===== src/rtl/commutator_lane_arbiter.sv =====
// Round-robin lane arbiter for the 5-to-3 commutator: N_IN requesters share N_OUT lanes.
// Optional per-lane hold timeout is enabled by defining COMMUTATOR_ARB_TIMEOUT_EN.
module commutator_lane_arbiter #(
  parameter int N_IN     = 5,
  parameter int N_OUT    = 3,
  parameter int SEL_W    = 3,
  parameter int MAX_HOLD = 16
) (
  input  logic                   clk,
  input  logic                   rst_n,
  input  logic [N_IN-1:0]        req,
  output logic [N_IN-1:0]        grant,
  output logic [N_OUT*SEL_W-1:0] lane_sel,
  output logic [N_OUT-1:0]       lane_vld,
  output logic                   busy
);

  logic [N_IN-1:0]        grant_q, grant_d;
  logic [N_OUT*SEL_W-1:0] lane_sel_q, lane_sel_d;
  logic [N_OUT-1:0]       lane_vld_q, lane_vld_d;
  logic                   busy_q, busy_d;
  logic [SEL_W-1:0]       rr_ptr_q, rr_ptr_d;

  logic [N_IN-1:0]        cand_s;
  logic [N_OUT-1:0]       free_s;
  logic [N_OUT-1:0]       lane_new_s;
  logic [N_OUT-1:0]       revoke_s;
  logic [SEL_W-1:0]       revoke_ptr_s;
  logic                   any_revoke_s;
  logic                   any_grant_s;
  logic                   found_s;

`ifdef COMMUTATOR_ARB_TIMEOUT_EN
  localparam int HOLD_W = (MAX_HOLD < 2) ? 1 : $clog2(MAX_HOLD + 1);
  logic [N_OUT-1:0][HOLD_W-1:0] hold_q, hold_d;

  // Revoke a lane that reached its hold limit while someone else is waiting.
  always_comb begin
    revoke_s = '0;
    for (int k = 0; k < N_OUT; k++) begin
      if (lane_vld_q[k] && (hold_q[k] == HOLD_W'(MAX_HOLD - 1)) && (|cand_s)) begin
        revoke_s[k] = 1'b1;
      end else begin
        revoke_s[k] = 1'b0;
      end
    end
  end

  // Hold counters restart on a new grant and saturate while the lane stays owned.
  always_comb begin
    hold_d = hold_q;
    for (int k = 0; k < N_OUT; k++) begin
      if (lane_new_s[k]) begin
        hold_d[k] = '0;
      end else if (lane_vld_q[k] && (hold_q[k] != {HOLD_W{1'b1}})) begin
        hold_d[k] = hold_q[k] + HOLD_W'(1);
      end else begin
        hold_d[k] = hold_q[k];
      end
    end
  end

  // Hold counter registers.
  always_ff @(posedge clk or negedge rst_n) begin
    if (!rst_n) begin
      hold_q <= '0;
    end else begin
      hold_q <= hold_d;
    end
  end
`else
  // Without the timeout, lanes are only ever released by their owner.
  always_comb begin
    revoke_s = '0;
  end
`endif

  // Release and allocation evaluated on pre-edge state; released lanes stay free for one cycle.
  always_comb begin
    grant_d      = grant_q;
    lane_vld_d   = lane_vld_q;
    lane_sel_d   = lane_sel_q;
    rr_ptr_d     = rr_ptr_q;
    cand_s       = req & ~grant_q;
    free_s       = ~lane_vld_q;
    lane_new_s   = '0;
    revoke_ptr_s = rr_ptr_q;
    any_revoke_s = 1'b0;
    any_grant_s  = 1'b0;
    found_s      = 1'b0;

    for (int k = 0; k < N_OUT; k++) begin
      for (int j = 0; j < N_IN; j++) begin
        if (lane_vld_q[k] && (lane_sel_q[k*SEL_W +: SEL_W] == SEL_W'(j)) &&
            (!req[j] || revoke_s[k])) begin
          lane_vld_d[k] = 1'b0;
          grant_d[j]    = 1'b0;
          if (revoke_s[k]) begin
            any_revoke_s = 1'b1;
            revoke_ptr_s = (j == N_IN - 1) ? '0 : SEL_W'(j + 1);
          end else begin
            any_revoke_s = any_revoke_s;
          end
        end else begin
          lane_vld_d[k] = lane_vld_d[k];
        end
      end
    end

    // Pass 0 scans rr_ptr..N_IN-1, pass 1 wraps around to 0..rr_ptr-1.
    for (int pass = 0; pass < 2; pass++) begin
      for (int j = 0; j < N_IN; j++) begin
        if (((pass == 0) == (SEL_W'(j) >= rr_ptr_q)) && cand_s[j]) begin
          found_s = 1'b0;
          for (int k = 0; k < N_OUT; k++) begin
            if (!found_s && free_s[k]) begin
              found_s                       = 1'b1;
              free_s[k]                     = 1'b0;
              lane_new_s[k]                 = 1'b1;
              lane_vld_d[k]                 = 1'b1;
              lane_sel_d[k*SEL_W +: SEL_W]  = SEL_W'(j);
              grant_d[j]                    = 1'b1;
              any_grant_s                   = 1'b1;
              rr_ptr_d                      = (j == N_IN - 1) ? '0 : SEL_W'(j + 1);
            end else begin
              found_s = found_s;
            end
          end
        end else begin
          found_s = found_s;
        end
      end
    end

    if (!any_grant_s && any_revoke_s) begin
      rr_ptr_d = revoke_ptr_s;
    end else begin
      rr_ptr_d = rr_ptr_d;
    end

    busy_d = &lane_vld_d;
  end

  // Arbitration state and registered outputs.
  always_ff @(posedge clk or negedge rst_n) begin
    if (!rst_n) begin
      grant_q    <= '0;
      lane_sel_q <= '0;
      lane_vld_q <= '0;
      busy_q     <= 1'b0;
      rr_ptr_q   <= '0;
    end else begin
      grant_q    <= grant_d;
      lane_sel_q <= lane_sel_d;
      lane_vld_q <= lane_vld_d;
      busy_q     <= busy_d;
      rr_ptr_q   <= rr_ptr_d;
    end
  end

  assign grant    = grant_q;
  assign lane_sel = lane_sel_q;
  assign lane_vld = lane_vld_q;
  assign busy     = busy_q;

endmodule

===== config.mk =====
export PLATFORM = ihp-sg13g2
export DESIGN_NAME = commutator_lane_arbiter
export DESIGN_NICKNAME = d
export VERILOG_FILES = /design/src/rtl/commutator_lane_arbiter.sv
export SDC_FILE = /design/constraint.sdc
export NUM_CORES = 1
export LEC_CHECK = 0
export BUFFER_PORTS_ARGS = -buffer_cell sg13g2_buf_4
export CAP_MARGIN = 10
export CORE_MARGIN = 25
export CORE_UTILIZATION = 60
export DETAILED_ROUTE_END_ITERATION = 8
export PLACE_DENSITY = 0.9
export SETUP_SLACK_MARGIN = 0.1
export SYNTH_ARGS = -nofsm -noshare
export SYNTH_HDL_FRONTEND = slang
export SYNTH_SLANG_ARGS = --single-unit

===== constraint.sdc =====
create_clock -name clk -period 4.1 [get_ports clk]
set_clock_uncertainty 0.15 [all_clocks]
set_input_delay 0.82 -clock clk [delete_from_list [all_inputs] [get_ports clk]]
set_output_delay 0.82 -clock clk [all_outputs]
set_load 0.03 [all_outputs]

===== ihp-sg13g2_excerpts/config.mk =====
# Excerpt of ihp-sg13g2/config.mk
# A value set with ?= is a default, which the design's own settings replace.
export DONT_USE_CELLS += \
sg13g2_lgcp_1 \
sg13g2_sighold \
sg13g2_slgcp_1 \
sg13g2_dfrbp_2
export IO_PLACER_V ?= Metal2
export IO_PLACER_H ?= Metal3
export MIN_ROUTING_LAYER    ?= Metal2
export MAX_ROUTING_LAYER    ?= Metal5

===== ihp-sg13g2_excerpts/tech.lef =====
# Excerpt of ihp-sg13g2/lef/sg13g2_tech.lef
LAYER Metal1
  TYPE ROUTING ;
  DIRECTION HORIZONTAL ;
  PITCH 0.42 ;
  WIDTH 0.16 ;
END Metal1
LAYER Metal2
  TYPE ROUTING ;
  DIRECTION VERTICAL ;
  PITCH 0.48 ;
  WIDTH 0.20 ;
END Metal2
LAYER Metal3
  TYPE ROUTING ;
  DIRECTION HORIZONTAL ;
  PITCH 0.42 ;
  WIDTH 0.20 ;
END Metal3
LAYER Metal4
  TYPE ROUTING ;
  DIRECTION VERTICAL ;
  PITCH 0.48 ;
  WIDTH 0.20 ;
END Metal4
LAYER Metal5
  TYPE ROUTING ;
  DIRECTION HORIZONTAL ;
  PITCH 0.42 ;
  WIDTH 0.20 ;
END Metal5
# Excerpt of ihp-sg13g2/lef/sg13g2_stdcell.lef
SITE CoreSite
  CLASS CORE ;
  SIZE 0.48 BY 3.78 ;
END CoreSite

===== ihp-sg13g2_excerpts/setRC.tcl =====
# Excerpt of ihp-sg13g2/setRC.tcl
# kohm/um and pF/um, for estimates until the routed wires are extracted.
set_layer_rc -layer Metal2 -resistance 2.53519E-03 -capacitance 1.69121E-04
set_layer_rc -layer Metal3 -resistance 1.54329E-03 -capacitance 1.82832E-04
set_layer_rc -layer Metal4 -resistance 6.31424E-04 -capacitance 1.66454E-04
set_layer_rc -layer Metal5 -resistance 6.84051E-04 -capacitance 8.57431E-05
set_wire_rc -signal -resistance 2.07259E-03 -capacitance 1.73072E-04
set_wire_rc -clock -resistance 2.48603E-03 -capacitance 1.44812E-04

===== ihp-sg13g2_excerpts/cells.lib =====
/* An excerpt, not the whole library; the values are those that the flow read. It holds, for a
   selection of cell families, the type with the most instances after synthesis of run 1. Some cells
   of the worst setup path after layout of run 1 are included. Delay tables are given for some arcs
   of that path, cut to the rows and columns near its slews and loads. Of an arc's conditions, only
   those that set its delay on the path are kept. The other tables are samples, cut to their first
   index points. Other cells, attributes and tables are omitted. */
/* ihp-sg13g2/lib/sg13g2_stdcell_typ_1p20V_25C.lib */
library (sg13g2_stdcell_typ_1p20V_25C) {
  delay_model : table_lookup;
  capacitive_load_unit (1,pf);
  leakage_power_unit : "1pW";
  time_unit : "1ns";
  voltage_unit : "1V";
  nom_temperature : 25;
  nom_voltage : 1.2;
  operating_conditions (sg13g2_stdcell_typ_1p20V_25C) {
    process : 1;
    temperature : 25;
    voltage : 1.2;
  }
  power_lut_template (POWER_7x7ds1) {
    variable_1 : input_transition_time;
    variable_2 : total_output_net_capacitance;
  }
  lu_table_template (TIMING_DELAY_7x7ds1) {
    variable_1 : input_net_transition;
    variable_2 : total_output_net_capacitance;
  }
  cell (sg13g2_a221oi_1) {
    area : 14.5152;
    pin (Y) {
      direction : "output";
      function : "!((A1*A2)+(B1*B2)+C1)";
      timing () {
        related_pin : "B2";
        timing_sense : negative_unate;
        timing_type : combinational;
        when : "(A1 * !A2 * B1 * !C1)";
        cell_rise (TIMING_DELAY_7x7ds1) {
          index_1 ("0.0966, 0.174, 0.3294, 0.6408");
          index_2 ("0.001, 0.0234");
          values ( \
            "0.136267, 0.33759", \
            "0.157489, 0.364341", \
            "0.190059, 0.415989", \
            "0.23475, 0.5061" \
          );
        }
      }
    }
    pin (A1) {
      direction : "input";
      capacitance : 0.00296655;
    }
    pin (A2) {
      direction : "input";
      capacitance : 0.00300247;
    }
    pin (B1) {
      direction : "input";
      capacitance : 0.00292453;
    }
    pin (B2) {
      direction : "input";
      capacitance : 0.00302059;
    }
    pin (C1) {
      direction : "input";
      capacitance : 0.0028559;
    }
  }
  cell (sg13g2_nand2_1) {
    area : 7.2576;
    cell_leakage_power : 81.2456;
    pin (Y) {
      direction : "output";
      function : "!(A*B)";
    }
    pin (A) {
      direction : "input";
      capacitance : 0.00288593;
    }
    pin (B) {
      direction : "input";
      capacitance : 0.00297812;
    }
  }
  cell (sg13g2_nand4_1) {
    area : 10.8864;
    pin (Y) {
      direction : "output";
      function : "!(A*B*C*D)";
      timing () {
        related_pin : "A";
        timing_sense : negative_unate;
        timing_type : combinational;
        cell_fall (TIMING_DELAY_7x7ds1) {
          index_1 ("0.0966, 0.174, 0.3294");
          index_2 ("0.0234, 0.039");
          values ( \
            "0.269501, 0.392465", \
            "0.302745, 0.426483", \
            "0.362824, 0.492718" \
          );
        }
      }
    }
    pin (A) {
      direction : "input";
      capacitance : 0.00287103;
    }
    pin (B) {
      direction : "input";
      capacitance : 0.00301034;
    }
    pin (C) {
      direction : "input";
      capacitance : 0.00302907;
    }
    pin (D) {
      direction : "input";
      capacitance : 0.00299934;
    }
  }
  cell (sg13g2_nor2_1) {
    area : 7.2576;
    cell_leakage_power : 82.9235;
    pin (Y) {
      direction : "output";
      function : "!(A+B)";
    }
    pin (A) {
      direction : "input";
      capacitance : 0.00304068;
    }
    pin (B) {
      direction : "input";
      capacitance : 0.00291906;
    }
  }
  cell (sg13g2_o21ai_1) {
    area : 9.072;
    cell_leakage_power : 126.64;
    pin (Y) {
      direction : "output";
      function : "!((A1+A2)*B1)";
      timing () {
        related_pin : "A2";
        timing_sense : negative_unate;
        timing_type : combinational;
        cell_rise (TIMING_DELAY_7x7ds1) {
          index_1 ("0.0966, 0.174, 0.3294, 0.6408");
          index_2 ("0.0234, 0.039");
          values ( \
            "0.251992, 0.359716", \
            "0.286795, 0.394957", \
            "0.351492, 0.466028", \
            "0.454787, 0.590403" \
          );
        }
      }
      internal_power () {
        related_pin : "B1";
        rise_power (POWER_7x7ds1) {
          index_1 ("0.0186, 0.0966");
          index_2 ("0.001, 0.0234, 0.039");
          values ( \
            "0.00172614, 0.00224959, 0.00224182", \
            "0.00156982, 0.00200902, 0.00204874" \
          );
        }
      }
    }
    pin (A1) {
      direction : "input";
      capacitance : 0.00337155;
    }
    pin (A2) {
      direction : "input";
      capacitance : 0.0033406;
    }
    pin (B1) {
      direction : "input";
      capacitance : 0.00320963;
    }
  }
  cell (sg13g2_xor2_1) {
    area : 14.5152;
    pin (X) {
      direction : "output";
      function : "(A^B)";
      timing () {
        related_pin : "B";
        timing_sense : positive_unate;
        timing_type : combinational;
        when : "!A";
        cell_rise (TIMING_DELAY_7x7ds1) {
          index_1 ("0.0186, 0.0966, 0.174");
          index_2 ("0.001, 0.0234");
          values ( \
            "0.0748588, 0.203347", \
            "0.106176, 0.236836", \
            "0.127468, 0.258204" \
          );
        }
      }
    }
    pin (A) {
      direction : "input";
      capacitance : 0.00574527;
    }
    pin (B) {
      direction : "input";
      capacitance : 0.00513561;
    }
  }
}

# Cells and area after synthesis of run 1, for the excerpt's cell types
# synth_cells_by_type
cell_type	count	area_um2
o21ai_1	54	489.9
nand2_1	44	319.3
nor2_1	36	261.3
a221oi_1	13	188.7
nand4_1	8	87.1
xor2_1	3	43.5
other types (28)	225	2991.5
all cells	383	4381.4

# Cell delays on the worst setup path of the routed design of run 1
# Extracted parasitics: loads include the wires, and delays are computed at the effective capacitance, not at the whole load.
# layout_launch
path_kind	input -> register
port_arrival_ns	0.8200
# layout_path_arcs
cell_type	pins	edges	input_wire_delay_ns	input_slew_ns	fanout	load_pF	cell_delay_ns	out_arrival_ns
buf_4	A to X	fall to fall	0.0001	0.0001	4	0.0182	0.0654	0.8855
nor2b_2	B_N to Y	fall to fall	0.0002	0.0274	8	0.0363	0.1198	1.0055
a221oi_1	A2 to Y	fall to rise	0.0009	0.0757	8	0.0332	0.4271	1.4335
nand3_1	A to Y	rise to fall	0.0001	0.4629	7	0.0291	0.3916	1.8252
o21ai_1	A2 to Y	fall to rise	0.0002	0.3217	6	0.0256	0.3643	2.1896
nand4_1	A to Y	rise to fall	0.0002	0.3084	5	0.0234	0.3549	2.5447
nand2b_2	B to Y	fall to rise	0.0004	0.3100	3	0.0148	0.1027	2.6478
xor2_1	B to X	rise to rise	0.0002	0.0858	1	0.0038	0.1180	2.7659
nand3_1	C to Y	rise to fall	0.0000	0.0834	6	0.0261	0.2344	3.0003
a221oi_1	B2 to Y	fall to rise	0.0002	0.2498	1	0.0030	0.1923	3.1929
# layout_capture
arrival_time_ns	3.1929
t_required_ns	3.9928
slack_ns	0.7999

==> key figures, run 1 <==
Drt
  – Drt wl/cell: 28.8 um
  – Metal2 WL: 5.03 mm
  – Remaining antenna violation count: 0
  – Metal4 WL: 1.59 mm
  – Pre-antenna DRT Iters: 5
  – Via density: 7.67
  – DRC viols: 0
  – Final wirelength: 12.0 mm
  – WL Metal3: 5.22 mm
  – Vias: 3,185
  – Iter 0 DRT Violations: 522

GRT
  – Global-route wire length before repair: 18.9 mm
  – Largest net degree at the start of global routing: 9
  – GRT Residual Overflow: 0
  – Initial antenna violation count: 0
  – Vias in the first global route: 2,897
  – All-Layer GR Usage: 9.02%

Critical path
  – Cell Chain, Critical Path: buf_4 > nor2b_2 > a221oi_1 > nand3_1 > o21ai_1 > nand4_1 > nand2b_2 > xor2_1 > nand3_1 > a221oi_1
  – CP max FO: 8
  – Crit Reg-Reg Startpoint: rr_ptr_q[2]$_DFF_PN0_
  – CP Class: in2reg
  – Worst setup path startpoint: req[1]
  – Max incr delay on CP: 0.43 ns
  – Element type at the critical path end: flop
  – Max stage delay cell, worst path: a221oi_1
  – Critical Path AT: 3.19 ns
  – Critical Path Start Type: input pin
  – Required @ worst endpoint: 3.99 ns

Floorplanning
  – Row cnt: 22
  – Die X: 135 um
  – Tap cells: 0
  – Die area: 18,300 sq um
  – Number of top-level pins: 25
  – Initial Util: 62.0%
  – Die Ht: 135 um
  – Core area: 7070 sq um

Synthesis
  – Ys Warns: 1
  – Mapped cell area: 4380 sq um
  – Post-synthesis cell count: 383
  – Dominant cell type by area after synthesis: dfrbpq_1
  – Yosys cell types: 34
  – Post-Syn Nets: 390
  – Post-synth top area share: 23.5%
  – Sequential element share of the synthesized area: 23.5%
  – Syn avg cell area: 11.4 sq um
  – Synth Register Bits: 21
  – Top post-synthesis cells by area: dfrbpq_1 (23%), o21ai_1 (11%), nand2_1 (7.3%)

STA
  – Headroom to the max-slew limit: 77.7%
  – Final min period: 3.30 ns
  – Final worst path period share: 80.5%
  – Max-fanout violation count: 0
  – Fin. max-slew vios: 0
  – Max Freq: 0.303 GHz
  – Final Hold Viols: 0
  – TNS Setup: 0 ns
  – Worst setup margin: 0.800 ns
  – Actual slew at the worst max-slew pin: 0.559 ns
  – Endpoints failing setup: 0
  – RSZ-0062 raised after global routing: false

CTS
  – Num CTS Buffers: 5
  – Maximum clock path buffer count: 2
  – CTS sink cnt: 21
  – Worst-Skew Late Latency: 0.19 ns
  – Post-CTS setup buffer count: 0
  – CTS tree: built
  – Post_cts resized: 0
  – Worst-path clk slew: 0.04 ns
  – H-tree depth: 2
  – CTS root buffer: buf_4
  – Hold_buf cts: 0

Finish
  – Final core occ: 67.8%
  – Final cell count without fillers: 415
  – Final net count: 421
  – Multi-input gate area: 3090 sq um
  – Fillers: 358
  – Register area: 1030 sq um
  – Share of cells above drive strength 1: 8.43%
  – Synthesis-to-finish area growth: 9.28%
  – N_diodes: 0

Placement
  – Inst Count DP: 407
  – Port bufs: 24
  – Dpl ws: 0.748 ns
  – Post-DP HPWL: 9.50 mm
  – Placer Congestion: 0.556

Hold path
  – HP Class: reg2reg
  – HP Start: grant[3]$_DFF_PN0_

Power and ir drop
  – Cell leakage power: 0.170 uW
  – PwrDens: 366 nW/um^2
  – VDD IR-drop max: 3.80 mV

Run status
  – Status: finished, final reports clean

Flow run
  – MaxCap Viol Count: 0
==> metal layers <==
metal / vias to the layer above / GRT usage (%) / part of all wire (%)
Metal1: 1454 / - / -
Metal3: 309 / 13.3 / 44
Metal5: - / 0 / 0.90
Metal2: 1402 / 23.0 / 42
Metal4: 20 / 1.00 / 13
==> layout make-up <==
type | instances | share of cell area (%)
multi-input combinational | 325 | 64.5
sequential | 21 | 21.5
timing repair buffer | 42 | 10.0
inverter | 19 | 2.16
clock buffer | 5 | 1.52
clock inverter | 3 | 0.341
==> layout by cell type, fill, tap and decap left out <==
cell	count
o21ai_1	54
nand2_1	44
nor2_1	36
a21oi_1	33
buf_4	29
nand3_1	23
inv_1	22
dfrbpq_1	21
buf_1	18
nand2b_1	15
nor3_1	15
a221oi_1	13
a21o_1	12
nor4_1	12
a22oi_1	11
nor2b_1	10
and2_1	10
nand4_1	8
or2_1	5
or4_1	4
or3_1	3
xor2_1	3
xnor2_1	3
nor2b_2	2
and3_1	2
nor2_2	1
nor3_2	1
nand2_2	1
mux2_1	1
nand2b_2	1
nand3b_1	1
and4_1	1
==> state kept, by name, indices dropped and copies added (netlist names) <==
register  count
busy          1
grant         5
lane_sel      9
lane_vld      3
rr_ptr_q      3
==> stage by stage <==
stage / total power [uW] / hold slack, ns / cell area (sq um)
detailed placement: 1620 / 0.175 / 4700
global route: 1880 / 0.253 / 4790
global placement: 1590 / 0.163 / 4700
floorplan: 1280 / 0.219 / 4380
CTS: 1720 / 0.228 / 4790
finish: 1750 / 0.229 / 4790
==> worst max-delay path: cells and delay by family <==
family	cells	cell delay, ns
xor gates and xnor gates	1	0.12
buffers and inverters	1	0.07
AOI/OAI and AO/OA	3	0.98
and+or+nand+nor	5	1.19
==> cells in the mapped netlist <==
| library cell | number |
|---|---|
| dfrbpq_1 | 21 |
| and3_1 | 2 |
| buf_2 | 4 |
| nand2_1 | 44 |
| nand2b_1 | 15 |
| and2_1 | 10 |
| and4_1 | 1 |
| nand2b_2 | 1 |
| nor4_1 | 12 |
| buf_4 | 1 |
| or4_1 | 4 |
| nor2b_1 | 10 |
| nor2_2 | 1 |
| or2_1 | 5 |
| or3_1 | 3 |
| a22oi_1 | 11 |
| inv_1 | 19 |
| xor2_1 | 3 |
| nor2b_2 | 2 |
| nor3_2 | 1 |
| nand3_1 | 23 |
| nor2_1 | 36 |
| mux2_1 | 1 |
| nand3b_1 | 1 |
| o21ai_1 | 54 |
| nand2_2 | 1 |
| a21oi_1 | 33 |
| xnor2_1 | 3 |
| buf_8 | 1 |
| buf_1 | 12 |
| a21o_1 | 12 |
| nor3_1 | 15 |
| a221oi_1 | 13 |
| nand4_1 | 8 |
==> where the power goes <==
part | internal, uW | switching (uW)
registers | 409 | 85.3
clock network | 47.2 | 48.5
logic | 417 | 747
==> path summary, 6_finish.rpt <==
| check | slack [ns] | cells past startpoint | end |
|---|---|---|---|
| worst max-delay path | 0.80 | 10 | busy$_DFF_PN0_ |
| worst max register to register | 1.18 | 9 | busy$_DFF_PN0_ |
| min in group asynchronous | 0.68 | 1 | lane_sel[5]$_DFF_PN0_ |
| max in group asynchronous | 2.81 | 2 | grant[0]$_DFF_PN0_ |
| worst min-delay path | 0.23 | 2 | grant[3]$_DFF_PN0_ |
| worst min register to register | 0.23 | 2 | grant[3]$_DFF_PN0_ |
==> cells by family after synthesis <==
logic type             count (synthesis)  synth area share (%)
AND/OR/NAND/NOR                      195                  39.5
multiplexers                           1                 0.414
AO/OA/AOI/OAI                        123                  28.5
buffers and inverters                 37                  6.05
flip-flops                            21                  23.5
XOR/XNOR                               6                  1.99
No activity file was read; power rests on OpenSTA's default activity.
==> run 2: changes to the inputs <==
Clock period 4.1 ns to 3.1 ns, I/O delays scaled along.
==> key figures, run 2 (synthesis gave the netlist of run 1 again) <==
Finish
  – Register area: 1030 sq um (unchanged)
  – Share of cells above drive strength 1: 8.27% (-0.16 points)
  – Synthesis-to-finish area growth: 10.6%
  – Final net count: 429 (+1.9%)
  – Multi-input gate area: 3090 sq um (unchanged)
  – Commonest non-fill, non-tap cell in the layout: o21ai_1
  – Final core occ: 68.6% (+0.82 points)
  – Fillers: 357 (-0.28%)
  – Most frequent cells in the layout: o21ai_1 (54), nand2_1 (44), nor2_1 (36)
  – Design area: 4850 sq um (+1.2%)
  – Number of flip-flops in the largest register: 9 (unchanged)
  – N_diodes: 0 (unchanged)

Drt
  – Final wirelength: 12.2 mm (+1.7%)
  – Metal4 WL: 1.86 mm (+17%)
  – Iter 0 DRT Violations: 502 (-3.8%)
  – DRC viols: 0 (unchanged)
  – Metal2 WL: 4.98 mm (-1.1%)
  – Vias: 3,288 (+3.2%)
  – Top layer in use: Metal5
  – WL Metal3: 5.27 mm (+0.88%)
  – Pre-antenna DRT Iters: 5 (unchanged)
  – Remaining antenna violation count: 0 (unchanged)
  – Drt wl/cell: 28.7 um (-0.26%)
  – Via density: 7.77 (+1.3%)

Floorplanning
  – Die area: 18,300 sq um (unchanged)
  – Core area: 7070 sq um (unchanged)
  – Die Ht: 135 um (unchanged)
  – Die X: 135 um (unchanged)
  – Initial Util: 62.0% (unchanged)
  – Tap cells: 0 (unchanged)
  – Number of top-level pins: 25 (unchanged)
  – Row cnt: 22 (unchanged)

CTS
  – Worst-Skew Late Latency: 0.19 ns (about the same)
  – Post-CTS setup buffer count: 0 (unchanged)
  – H-tree depth: 2 (unchanged)
  – CTS tree: built
  – Maximum clock path buffer count: 2 (unchanged)
  – Num CTS Buffers: 5 (unchanged)
  – CTS sink cnt: 21 (unchanged)
  – Post_cts resized: 0 (unchanged)
  – Hold_buf cts: 0 (unchanged)
  – Worst-path clk slew: 0.05 ns (about the same)
  – CTS root buffer: buf_4

Critical path
  – Critical Path Start Type: input pin
  – Max incr delay on CP: 0.30 ns (-0.13 ns)
  – Critical path's top delay family: simple AND/OR/NAND/NOR gates
  – Setup slack, reg-to-reg: 0.56 ns (-0.62 ns)
  – Most used cell, CP: buf_1
  – Crit Reg-Reg Startpoint: rr_ptr_q[2]$_DFF_PN0_
  – Max stage delay cell, worst path: nand3_1
  – R2R depth: 11 (+2)
  – WP buf/inv: 4 (+3)
  – Worst R2R End: busy$_DFF_PN0_
  – Element type at the critical path end: flop
  – Cell Chain, Critical Path: buf_4 > nor2b_1 > nand2_1 > buf_1 > buf_1 > nand2_1 > buf_1 > a21oi_1 > a221oi_1 > nor2b_1 > nand3_1 > a221oi_1
  – CP max FO: 8 (unchanged)
  – Critical Path AT: 2.61 ns (-0.58 ns)
  – CP Class: in2reg
  – Required @ worst endpoint: 2.99 ns (-1.00 ns)

STA
  – Actual slew at the worst max-slew pin: 0.471 ns (-0.0878 ns)
  – Headroom to the max-slew limit: 81.2% (+3.5 points)
  – Final Hold Viols: 0 (unchanged)
  – Endpoints failing setup: 0 (unchanged)
  – Final worst path period share: 87.6%
  – Max-fanout violation count: 0 (unchanged)
  – Max Freq: 0.368 GHz
  – TNS Setup: 0 ns (unchanged)
  – Fin. max-slew vios: 0 (unchanged)
  – RSZ-0062 raised after global routing: false
  – Final min period: 2.72 ns

Power and ir drop
  – VDD IR-drop max: 4.80 mV (+27%)
  – Sw Pwr: 1170 uW (+33%)
  – Part of the power in registers: 28.1% (about the same)
  – Switch share: 50.1% (-0.14 points)
  – Comb power frac: 66.5% (+0.2 points)
  – PwrDens: 484 nW/um^2 (+32%)
  – Tot Pwr: 2340 uW (+34%)
  – Cell leakage power: 0.165 uW (-3.0%)
  – Pint: 1170 uW (+34%)
  – Clock network power share: 5.4% (about the same)

GRT
  – Initial antenna violation count: 0 (unchanged)
  – GRT Residual Overflow: 0 (unchanged)
  – Largest net degree at the start of global routing: 9 (unchanged)
  – All-Layer GR Usage: 9.02% (unchanged)
  – Vias in the first global route: 2,918 (+0.72%)
  – Global-route wire length before repair: 18.8 mm (about the same)

Placement
  – Port bufs: 24 (unchanged)
  – Post-DP HPWL: 9.83 mm (+3.6%)
  – Placer Congestion: 0.553 (-0.56%)
  – Placement Cell Area: 4760 sq um (+1.2%)

Hold path
  – HP Start: grant[3]$_DFF_PN0_
  – HP Class: reg2reg
  – Hold path cells: 2 (unchanged)
  – Worst hold endpoint: grant[3]$_DFF_PN0_

Flow run
  – MaxCap Viol Count: 0 (unchanged)

Run status
  – Status: finished, final reports clean
==> run 2: final cells by class <==
type                       count  share of cell area (%)
timing repair buffer          50                    11.1
multi-input combinational    325                    63.7
inverter                      19                    2.13
sequential                    21                    21.2
clock inverter                 3                   0.337
clock buffer                   5                    1.50
==> run 2: worst reg2reg max path: stages, from the launching register on <==
cell and delay (ns):
dfrbpq_1 0.31, a21oi_1 0.12, nand2_1 0.07, buf_1 0.14, buf_1 0.16, nand2_1 0.09
buf_1 0.17, a21oi_1 0.23, a221oi_1 0.20, nor2b_1 0.26, nand3_1 0.30, a221oi_1 0.19
==> run 2: how the worst max path moves through the flow <==
stage,from,to,cells past startpoint
6_report,req[2],busy$_DFF_PN0_,12
5_1_grt,req[2],busy$_DFF_PN0_,13
4_1_cts,req[2],busy$_DFF_PN0_,12
3_5_place_dp,req[2],busy$_DFF_PN0_,13
3_3_place_gp,req[2],busy$_DFF_PN0_,13
2_1_floorplan,req[1],busy$_DFF_PN0_,10
==> run 2: per-layer routing <==
metal	track usage, %	vias up
Metal2	22.6	1457
Metal4	1.41	7
Metal5	0	-
Metal1	-	1481
Metal3	13.3	343
==> run 2: power groups by stage <==
| stage | Sequential (uW) | Combinational, uW | Clock (uW) |
|---|---|---|---|
| floorplan | 697 | 1000 | 0 |
| global placement | 660 | 1470 | 0 |
| detailed placement | 659 | 1510 | 0 |
| CTS | 656 | 1510 | 128 |
| global route | 671 | 1690 | 140 |
| finish | 660 | 1560 | 126 |
==> run 2: metrics by stage <==
step | worst slack, ns | hold WS, ns | instances
final | 0.384 | 0.193 | 423
after global routing | 0.189 | 0.222 | 423
after CTS | 0.480 | 0.200 | 423
after detailed placement | 0.282 | 0.186 | 415
after global placement | 0.368 | 0.164 | 415
after floorplan | 0.684 | 0.219 | 383
==> run 3: changes to the inputs <==
Settings changed: CELL_PAD_IN_SITES_DETAIL_PLACEMENT set to 1, CELL_PAD_IN_SITES_GLOBAL_PLACEMENT set to 2, CORE_UTILIZATION 60 to 37, PLACE_DENSITY 0.9 to 0.93.
==> key figures, run 3 (synthesis gave the netlist of run 1 again) <==
Run status
  – Status: finished, final reports clean

GRT
  – Global route hottest layer: Metal2
  – Initial antenna violation count: 0 (unchanged)
  – Largest net degree at the start of global routing: 9 (unchanged)
  – Grt Metal2 use: 19.4% (-3.1 points)
  – Grt Metal4 use: 0.421% (-0.99 points)
  – All-Layer GR Usage: 7.49% (-1.5 points)
  – Vias in the first global route: 3,091 (+5.9%)
  – GRT Residual Overflow: 0 (unchanged)
  – Global-route wire length before repair: 22.0 mm (+17%)
  – Metal3 Use GR: 11.1% (-2.2 points)

Finish
  – Final net count: 437 (+1.9%)
  – Number of flip-flops in the largest register: 9 (unchanged)
  – N_diodes: 0 (unchanged)
  – Commonest non-fill, non-tap cell in the layout: o21ai_1
  – Multi-input gate area: 3090 sq um (unchanged)
  – Share of cells above drive strength 1: 8.35% (+0.078 points)
  – Register area: 1030 sq um (unchanged)
  – Fillers: 925 (+160%)
  – Most frequent cells in the layout: o21ai_1 (54), nand2_1 (44), nor2_1 (36)
  – Synthesis-to-finish area growth: 12.1%

STA
  – Actual slew at the worst max-slew pin: 0.490 ns (+0.0192 ns)
  – Headroom to the max-slew limit: 80.4% (-0.76 points)
  – Hold_ws: 0.193 ns (-0.0000110 ns)
  – Final worst path period share: 90.5% (+2.9 points)
  – Max Freq: 0.356 GHz (-3.2%)
  – Fin. max-slew vios: 0 (unchanged)
  – Final Hold Viols: 0 (unchanged)
  – Final min period: 2.81 ns (+0.0903 ns)
  – Endpoints failing setup: 0 (unchanged)
  – Max-fanout violation count: 0 (unchanged)
  – TNS Setup: 0 ns (unchanged)
  – RSZ-0062 raised after global routing: false

Critical path
  – Most used cell, CP: a221oi_1
  – Levels on crit path: 10 (-2)
  – CP Class: in2reg
  – Max stage delay cell, worst path: a221oi_1
  – Max incr delay on CP: 0.47 ns (+0.17 ns)
  – Cell Chain, Critical Path: buf_4 > nor2b_1 > nand2_1 > a221oi_1 > nor2_1 > nand2_2 > mux2_1 > nor3_1 > nand3_1 > a221oi_1
  – R2R depth: 9 (-2)
  – CP max FO: 7 (-1)
  – Element type at the critical path end: flop
  – Worst R2R End: busy$_DFF_PN0_
  – Critical Path Start Type: input pin
  – Setup slack, reg-to-reg: 0.53 ns (-0.03 ns)
  – Required @ worst endpoint: 3.00 ns (about the same)
  – Critical path's top delay family: simple AND/OR/NAND/NOR gates
  – Critical Path AT: 2.70 ns (+0.09 ns)
  – Crit Reg-Reg Startpoint: rr_ptr_q[2]$_DFF_PN0_
  – WP buf/inv: 1 (-3)

Power and ir drop
  – Comb power frac: 67.1% (+0.6 points)
  – Switch share: 50.5% (+0.44 points)
  – Sw Pwr: 1210 uW (+3.0%)
  – Cell leakage power: 0.376 uW (+130%)
  – Pint: 1180 uW (+1.2%)
  – VDD IR-drop max: 4.57 mV (-5.0%)
  – Part of the power in registers: 27.4% (-0.7 points)
  – PwrDens: 487 nW/um^2 (+0.72%)
  – Clock network power share: 5.5% (about the same)

Floorplanning
  – Die Ht: 159 um (+17%)
  – Tap cells: 0 (unchanged)
  – Initial Util: 38.3% (-24 points)
  – Row cnt: 28 (+27%)
  – Number of top-level pins: 25 (unchanged)
  – Core area: 11,400 sq um (+62%)
  – Die X: 159 um (+17%)
  – Die area: 25,200 sq um (+37%)

CTS
  – Maximum clock path buffer count: 2 (unchanged)
  – H-tree depth: 2 (unchanged)
  – CTS sink cnt: 21 (unchanged)
  – Worst-path clk slew: 0.04 ns (about the same)
  – CTS root buffer: buf_4
  – Num CTS Buffers: 5 (unchanged)
  – CTS tree: built
  – Hold_buf cts: 0 (unchanged)
  – Worst-Skew Late Latency: 0.19 ns (about the same)
  – Post_cts resized: 0 (unchanged)
  – Post-CTS setup buffer count: 0 (unchanged)

Drt
  – Iter 0 DRT Violations: 311 (-38%)
  – Remaining antenna violation count: 0 (unchanged)
  – Final wirelength: 14.1 mm (+16%)
  – Pre-antenna DRT Iters: 4 (-1)
  – Vias: 3,195 (-2.8%)
  – DRC viols: 0 (unchanged)
  – Via density: 7.41 (-4.6%)
  – Drt wl/cell: 32.8 um (+14%)

Placement
  – Placer Congestion: 0.530 (-4.2%)
  – Port bufs: 24 (unchanged)
  – Post-DP HPWL: 11.7 mm (+18%)

Hold path
  – Worst hold endpoint: grant[3]$_DFF_PN0_
  – HP Start: grant[3]$_DFF_PN0_
  – Hold path cells: 2 (unchanged)
  – HP Class: reg2reg

Flow run
  – MaxCap Viol Count: 0 (unchanged)
## run 3: cell types whose count changed in the layout (fill, tap and decap cells not counted), sizes merged
cell  before  now
buf       55   63
## run 3: cell type report
class,instances,share of cell area (%)
Clock inverter,3,0.332
Sequential cell,21,20.9
Clock buffer,5,1.48
Multi-Input combinational cell,325,62.9
Timing Repair Buffer,58,12.3
Inverter,19,2.11
## run 3: stage by stage
step | instances | utilization [%] | worst slack, ns | total power, uW | instance area (sq um)
after floorplan | 383 | - | 0.684 | 1700 | 4380
after global placement | 423 | 42.2 | 0.295 | 2200 | 4820
after detailed placement | 423 | 42.2 | 0.203 | 2230 | 4820
after CTS | 431 | 43.0 | 0.397 | 2360 | 4910
after global routing | 431 | 43.0 | 0.120 | 2580 | 4910
final | 431 | 43.0 | 0.294 | 2390 | 4910
## run 3: worst max path at each step
stage                     startpoint             end
final                         req[2]  busy$_DFF_PN0_
after global routing          req[2]  busy$_DFF_PN0_
after CTS                     req[2]  busy$_DFF_PN0_
after detailed placement      req[2]  busy$_DFF_PN0_
after global placement        req[1]  busy$_DFF_PN0_
after floorplan               req[1]  busy$_DFF_PN0_
## run 3: routing by layer
| layer | vias up | wire (um) |
|---|---|---|
| Metal5 | - | 6 |
| Metal4 | 3 | 996 |
| Metal3 | 152 | 6150 |
| Metal2 | 1543 | 7000 |
| Metal1 | 1497 | - |
## run 3: power by group through the flow
stage / clock, uW / combinational, uW / sequential (uW)
global placement: 0 / 1540 / 657
finish: 130 / 1610 / 656
global route: 146 / 1770 / 672
CTS: 131 / 1580 / 655
detailed placement: 0 / 1570 / 659
floorplan: 0 / 1000 / 697
## run 3: tightest hold or removal path: stages, from the launching register on
cell      delay (ns)
dfrbpq_1        0.21
inv_1           0.05
a22oi_1         0.05
